`config.mk`:
```
export PLATFORM = ihp-sg13g2
export DESIGN_NAME = core_ctrl_fsm
export DESIGN_NICKNAME = d
export VERILOG_FILES = /design/src/rtl/core_ctrl_fsm.sv
export SDC_FILE = /design/constraint.sdc
export NUM_CORES = 1
export LEC_CHECK = 0
export BUFFER_PORTS_ARGS = -buffer_cell sg13g2_buf_4
export CORE_MARGIN = 20
export CORE_UTILIZATION = 40
export CTS_CLUSTER_SIZE = 7
export DETAILED_ROUTE_END_ITERATION = 7
export MAX_ROUTING_LAYER = Metal4
export PLACE_DENSITY = 0.73
export SLEW_MARGIN = 20
export SYNTH_ARGS = -nofsm -noshare
export SYNTH_HDL_FRONTEND = slang
export SYNTH_SLANG_ARGS = --single-unit
```
`constraint.sdc`:
```
create_clock -name clock -period 1.6 [get_ports clock]
set_input_delay 0.16 -clock clock [delete_from_list [all_inputs] [get_ports clock]]
set_output_delay 0.16 -clock clock [all_outputs]
set_load 0.005 [all_outputs]
```
`src/rtl/core_ctrl_fsm.sv`:
```
// Multicycle control sequencer: fetch/load/store/exec sequencing with bus-error traps,
// wait timeouts and EBREAK halt. Define PERF_CNT_EN to build the cycle/instret counters.
module core_ctrl_fsm #(
    parameter int TYPE_W         = 4,
    parameter int TIMEOUT_CYCLES = 256,
    parameter int CNT_W          = 32
) (
    input  logic              clock,
    input  logic              reset,
    input  logic [TYPE_W-1:0] inst_type,
    input  logic              ifu_respValid,
    input  logic              ifu_respErr,
    input  logic              lsu_respValid,
    input  logic              lsu_respErr,
    output logic              ifu_reqValid,
    output logic              lsu_reqValid,
    output logic              lsu_wen,
    output logic              pc_wen,
    output logic              reg_wen,
    output logic              finished,
    output logic              halted,
    output logic              trap,
    output logic [2:0]        trap_cause,
    output logic [CNT_W-1:0]  perf_cycles,
    output logic [CNT_W-1:0]  perf_instret
);
    localparam int WAIT_W = (TIMEOUT_CYCLES > 1) ? $clog2(TIMEOUT_CYCLES) : 1;

    typedef enum logic [2:0] {
        S_START, S_FETCH, S_LOAD, S_STORE, S_EXEC, S_HALT, S_TRAP
    } state_t;

    state_t            state_q, state_d;
    logic              ifu_inflight_q, ifu_inflight_d;
    logic              lsu_inflight_q, lsu_inflight_d;
    logic [WAIT_W-1:0] wait_cnt_q, wait_cnt_d;
    logic              finished_q, finished_d;
    logic [2:0]        cause_q, cause_d;
    logic              ifu_acc, lsu_acc, timeout_hit;

    assign ifu_acc     = ifu_respValid & ifu_inflight_q;
    assign lsu_acc     = lsu_respValid & lsu_inflight_q;
    assign timeout_hit = (TIMEOUT_CYCLES != 0) && (wait_cnt_q == WAIT_W'(TIMEOUT_CYCLES - 1));

    always_comb begin
        state_d      = state_q;
        cause_d      = cause_q;
        finished_d   = 1'b0;
        ifu_reqValid = 1'b0;
        lsu_reqValid = 1'b0;
        lsu_wen      = 1'b0;
        pc_wen       = 1'b0;
        reg_wen      = 1'b0;
        case (state_q)
            S_START: begin
                ifu_reqValid = 1'b1;
                state_d      = S_FETCH;
            end
            S_FETCH: begin
                if (ifu_acc) begin
                    if (ifu_respErr) begin
                        state_d = S_TRAP;
                        cause_d = 3'd1;
                    end else begin
                        pc_wen = 1'b1;
                        case (inst_type)
                            TYPE_W'(1), TYPE_W'(2), TYPE_W'(3): begin
                                lsu_reqValid = 1'b1;
                                state_d      = S_LOAD;
                            end
                            TYPE_W'(4): begin
                                lsu_reqValid = 1'b1;
                                lsu_wen      = 1'b1;
                                state_d      = S_STORE;
                            end
                            TYPE_W'(15): begin
                                finished_d = 1'b1;
                                state_d    = S_HALT;
                            end
                            default: begin
                                reg_wen = 1'b1;
                                state_d = S_EXEC;
                            end
                        endcase
                    end
                end else if (timeout_hit) begin
                    state_d = S_TRAP;
                    cause_d = 3'd4;
                end
            end
            S_LOAD: begin
                if (lsu_acc) begin
                    if (lsu_respErr) begin
                        state_d = S_TRAP;
                        cause_d = 3'd2;
                    end else begin
                        reg_wen = 1'b1;
                        state_d = S_EXEC;
                    end
                end else if (timeout_hit) begin
                    state_d = S_TRAP;
                    cause_d = 3'd4;
                end
            end
            S_STORE: begin
                if (lsu_acc) begin
                    if (lsu_respErr) begin
                        state_d = S_TRAP;
                        cause_d = 3'd3;
                    end else begin
                        ifu_reqValid = 1'b1;
                        finished_d   = 1'b1;
                        state_d      = S_FETCH;
                    end
                end else if (timeout_hit) begin
                    state_d = S_TRAP;
                    cause_d = 3'd4;
                end
            end
            S_EXEC: begin
                ifu_reqValid = 1'b1;
                finished_d   = 1'b1;
                state_d      = S_FETCH;
            end
            S_HALT, S_TRAP: ;
            default: begin
                ifu_reqValid = 1'b1;
                state_d      = S_FETCH;
            end
        endcase

        // A request issued this cycle takes priority over a stale accept.
        ifu_inflight_d = ifu_reqValid ? 1'b1 : (ifu_acc ? 1'b0 : ifu_inflight_q);
        lsu_inflight_d = lsu_reqValid ? 1'b1 : (lsu_acc ? 1'b0 : lsu_inflight_q);

        wait_cnt_d = wait_cnt_q;
        if (ifu_reqValid || lsu_reqValid)
            wait_cnt_d = '0;
        else if ((state_q == S_FETCH && !ifu_acc) ||
                 ((state_q == S_LOAD || state_q == S_STORE) && !lsu_acc))
            wait_cnt_d = wait_cnt_q + WAIT_W'(1);
    end

    always_ff @(posedge clock or posedge reset) begin
        if (reset) begin
            state_q        <= S_START;
            ifu_inflight_q <= 1'b0;
            lsu_inflight_q <= 1'b0;
            wait_cnt_q     <= '0;
            finished_q     <= 1'b0;
            cause_q        <= 3'd0;
        end else begin
            state_q        <= state_d;
            ifu_inflight_q <= ifu_inflight_d;
            lsu_inflight_q <= lsu_inflight_d;
            wait_cnt_q     <= wait_cnt_d;
            finished_q     <= finished_d;
            cause_q        <= cause_d;
        end
    end

    assign finished   = finished_q;
    assign halted     = (state_q == S_HALT);
    assign trap       = (state_q == S_TRAP);
    assign trap_cause = cause_q;

`ifdef PERF_CNT_EN
    logic [CNT_W-1:0] cycles_q, cycles_d, instret_q, instret_d;

    always_comb begin
        cycles_d  = cycles_q;
        instret_d = instret_q;
        if (state_q != S_HALT && state_q != S_TRAP)
            cycles_d = cycles_q + CNT_W'(1);
        if (finished_q)
            instret_d = instret_q + CNT_W'(1);
    end

    always_ff @(posedge clock or posedge reset) begin
        if (reset) begin
            cycles_q  <= '0;
            instret_q <= '0;
        end else begin
            cycles_q  <= cycles_d;
            instret_q <= instret_d;
        end
    end

    assign perf_cycles  = cycles_q;
    assign perf_instret = instret_q;
`else
    assign perf_cycles  = '0;
    assign perf_instret = '0;
`endif

endmodule

```
* Word level (Yosys, flattened, before mapping) *
Index checks and enable logic that the tools add are counted.

storage, ports and cells
  register bits after elaboration = 17
  input port bits = 10
  output and inout port bits = 75
  word-level logic and storage cells = 86

cells by class
  add/subtract/negate cells = 1
  equal/unequal tests = 15
  mux-type cells = 45
  bitwise gates (word level) = 2
  reductions and logical operators = 17

operators by type and width
  operator               count
  $mux W3                13
  $mux W1                23
  $pmux W3 S3            2
  $mux W8                2
  $pmux W3 S4            1
  $eq A3 B3 Y1 const B   3
  $ne A3 B3 Y1 const B   3
  $add A8 B1 Y8 const B  1
  $eq A4 B2 Y1 const B   2
  $eq A8 B8 Y1 const B   1
  $reduce_or A4 Y1       2
  $eq A3 B2 Y1 const B   2
  $reduce_bool A2 Y1     3
  $reduce_or A5 Y1       1
  $eq A4 B1 Y1 const B   1
  $eq A4 B3 Y1 const B   1
  $eq A4 B4 Y1 const B   1
  $pmux W1 S2            2
  $reduce_and A4 Y1      1
  $eq A3 B1 Y1 const B   1
  $logic_or A1 B1 Y1     3
  $pmux W1 S3            1
  $reduce_bool A3 Y1     1
  $reduce_or A3 Y1       1
  5 further kinds        8

* Depth between registers and ports, before layout *
  depth in word-level cells = 8
  mapped depth = 6
  gate-level depth less buffers = 4

* Least setup slack after synthesis *
OpenSTA, ideal clock, no wires.

  kind = reg-to-reg
  from = register state_q[2]
  to = register wait_cnt_q[3]
  library setup time = 0.138 ns
  arrival time = 0.882 ns
  data required time = 1.462 ns
  path slack = 0.580 ns
  stages on the path, launching flop included = 6
  buffers on the path = 1
  clock period less this slack = 1.020 ns
  cell sequence = dfrbpq_1 nand2b_2 or4_1 buf_4 a21o_1 a221oi_1

between the ends
  longest elaborated chain between the ends = 5
  elaborated cells between the ends (all ways) = 15
  classes of those cells = 5 x eq/ne; 3 x mux; 7 x reduce/logical

ends and longest elaborated chain
  element                                                                         line      text
  from (decl)                                                                     33        state_t state_q, state_d;
  from (signal assigned)                                                          153       state_q <= state_d;
  $eq A3 B3 Y1, or another cell as far along                                      54        case (state_q)
  $reduce_or A4 Y1 (no source line) / $logic_or A1 B1 Y1 (equally long branches)  --
  $pmux W1 S2 / $logic_and A1 B1 Y1 (equally long branches)                       54, 140
  $logic_or A1 B1 Y1 (on tied branches)                                           137, 139
  $mux W8 / $reduce_bool A2 Y1 (equally long branches)                            --
  to (signal assigned)                                                            156       wait_cnt_q <= wait_cnt_d;
  to (decl)                                                                       36        logic [WAIT_W-1:0] wait_cnt_q, wait_cnt_d;

Parallel ways exist; a longest one is shown, timed or not.
A chain may end at the register's enable or synchronous reset.

* Worst setup path after layout *
  from = register state_q[0]
  to = output port lsu_wen

between the ends
  longest elaborated chain between the ends = 2

ends and longest elaborated chain
  element       line  text
  $eq A3 B1 Y1  54
  $mux W1       54
  to (decl)     17    output logic lsu_wen,

No other way between the ends.

==> results.yml <==
die:
  die_w_um: 123
  rows: 21
  core_area_mm2: 0.00655
  die_h_um: 123
  die-area_mm2: 0.0151
  tap_cells: 0
  start_util_pct: 41.9
  ios: 85
cts:
  cts-buffers-inserted: 5
  tritoncts: "built"
  htree_levels: 2
  cts-resized-gates: 0
  cts_setup_buffers: 0
  clkLatencyLatePin_ps: 190
  ctsHoldBuffers: 0
  cts_root_buf: "buf_4"
  cts_sinks: 17
  clk_pin_slew_ps: 40
  clockBufferDepth: 2
grt:
  grt_pass1_wl_mm: 9.73
  antenna_found_initial: 0
  grt_pass1_vias: 1461
  grt_use_total_pct: 8.06
  grt_max_degree: 9
  overflow: 0
drt:
  drt_iter0_drc: 108
  detail_route.vias_per_cell: 5.21
  routed_wl_mm: 6.19
  ant_nets: 0
  wl_per_cell_um: 24.9
  drc: 0
  vias: 1298
  drt_pre_antenna_iters: 4
power:
  peakVddDrop_mv: 3.08
  powerDensity_mw_per_mm2: 270
  p_leak_nw: 225
  power_w: 0.000838
yosys:
  synth_cells: 220
  synth-compound-area-share_pct: 15.2
  ys_ff_latch: 17
  yosys.area_share.simple_pct: 31.0
  yosysTopAreaCellShare_pct: 30.4
  synth_mux_area_share_pct: 1.32
  synth.distinct_cells: 32
  synth_top_cell_by_area: "dfrbpq_1"
  yosys-top-cells-area: "dfrbpq_1, buf_1, a221oi_1"
  synthesis.area_mm2: 0.00274
  ys_warn_count: 1
  syn_avg_cell_area_um2: 12.5
  synth_comb_area_leader: "simple AND/OR/NAND/NOR gates"
  synthXorXnorAreaFrac_pct: 0.529
  ys_seq_area_share_pct: 30.4
run_status:
  status: "finished, final reports clean"
layout:
  synthToLayoutAreaGrowth_pct: 13.0
  diodes: 0
  drive_gt1_share_pct: 12.0
  final_net_count: 258
hold_path:
  min_from: "lsu_respErr"
  hold_path_class: "input pin to flop"
timing:
  final_hold_viol_count: 0
  slew_violations: 0
  fmax_ghz: 0.703
  period_minus_slack_ps: 1420
  fanout_violations: 0
  grt_setup_unrepaired: "no"
  period_share_pct: 88.9
  slew_headroom_pct: 90.0
  setup_violations: 0
  worst_slew_pin_slew_ps: 251
  skew_ps: 8.12
  setup_tns_ps: 0
flow_run:
  max_cap_violations: 0
critical_path:
  worstSetupEndpointType: "output port"
  crit_start: "state_q[0]"
  setup.worst_path.start_class: "flop"
  arrival_ps: 1260
  cp.required_ps: 1440
  regToRegStartpoint: "state_q[1]"
  path_max_fanout: 7
  worst-setup-path-type: "flop to output port"
place:
  io_buffers: 20
  hpwl_mm: 5.15
  place_congestion: 0.688
==> state kept, by name, summed over array words and instances, names as in the netlist <==
name	flops
ifu_inflight_q	1
lsu_inflight_q	1
trap_cause	3
finished	1
state_q	3
wait_cnt_q	8
==> metrics by stage <==
step | instances | worst slack [ps] | instance area, µm² | util [%] | hold slack (ps)
2_1_floorplan | 283 | 580 | 3200 | - | 259
3_3_place_gp | 241 | 397 | 3010 | 45.9 | 287
3_5_place_dp | 241 | 387 | 3010 | 45.9 | 285
4_1_cts | 249 | 165 | 3100 | 47.3 | 137
5_1_grt | 249 | 35.4 | 3100 | 47.3 | 155
6_report | 249 | 178 | 3100 | 47.3 | 140
==> power by group <==
| part | switching (W) | internal (W) |
|---|---|---|
| clock network | 0.000113 | 0.000121 |
| logic | 0.0000411 | 0.0000190 |
| registers | 0 | 0.000544 |
| total | 0.000154 | 0.000684 |
==> cells by family (layout without fill, tap and decap cells) <==
family / count (synthesis) / in the layout
flops: 17 / 17
simple gates: 84 / 84
buf+inv: 79 / 45
mux: 2 / 2
other cells: 1 / 64
xor+xnor: 1 / 1
compound gates: 36 / 36
==> cells in the mapped netlist <==
cell type / instances
nor4_1: 2
nand2_1: 11
nand3b_1: 4
nand4_1: 1
nor3_1: 4
nand2b_1: 9
or2_1: 1
o21ai_1: 7
or4_1: 2
a22oi_1: 8
tielo: 1
nor2b_1: 4
nand2b_2: 1
buf_1: 66
or3_1: 5
a21oi_1: 4
buf_8: 1
nor3_2: 2
dfrbpq_1: 17
or2_2: 1
nand3_1: 11
a21o_1: 9
mux2_1: 2
buf_4: 2
nor2b_2: 1
and4_1: 6
xnor2_1: 1
nor2_1: 8
inv_1: 10
and2_1: 7
and3_1: 4
a221oi_1: 8
==> critical path: stages (launching register included) <==
cell and delay (ps):
dfrbpq_1 200, buf_1 160, nor2b_1 190, nand2_1 120
or4_1 220, nor2b_1 70, buf_4 100
==> cell usage in the layout (no fill, tap or decap), types with 2 or more instances in the layout <==
| cell | Yosys | layout |
|---|---|---|
| and4_1 | 6 | 6 |
| nor2b_1 | 4 | 4 |
| a21o_1 | 9 | 9 |
| and2_1 | 7 | 7 |
| nor3_1 | 4 | 4 |
| a221oi_1 | 8 | 8 |
| mux2_1 | 2 | 2 |
| or4_1 | 2 | 2 |
| buf_4 | 2 | 25 |
| tielo | 1 | 64 |
| nand3_1 | 11 | 11 |
| nor2_1 | 8 | 8 |
| a22oi_1 | 8 | 8 |
| nor4_1 | 2 | 2 |
| nand2b_1 | 9 | 9 |
| nor3_2 | 2 | 2 |
| nand3b_1 | 4 | 4 |
| buf_1 | 66 | 7 |
| or3_1 | 5 | 5 |
| and3_1 | 4 | 4 |
| dfrbpq_1 | 17 | 17 |
| a21oi_1 | 4 | 4 |
| inv_1 | 10 | 13 |
| nand2_1 | 11 | 11 |
| o21ai_1 | 7 | 7 |
==> area by class of cell <==
type                            count  area (µm²)
Fill cell                         415        3450
Multi-Input combinational cell    123        1320
Sequential cell                    17         833
Tie cell                           64         464
Timing Repair Buffer               27         341
Clock buffer                        5        72.6
Inverter                           10        54.4
Clock inverter                      3        16.3
==> per-layer routing <==
metal,up-vias,routed length [µm],global-route usage [%]
Metal5,-,0,-
Metal4,0,95,0
Metal3,14,3050,10.3
Metal2,574,3050,13.2
Metal1,710,-,-
==> final timing paths <==
check	end	slack [ps]	cells after the start
max reg2reg	wait_cnt_q[3]	370	4
max	lsu_wen	180	6
max in group asynchronous	trap_cause[0]	1060	3
min reg2reg	trap_cause[2]	300	2
min	trap_cause[1]	140	3
min in group asynchronous	wait_cnt_q[7]	220	2
No activity file was read; power rests on OpenSTA's default activity.
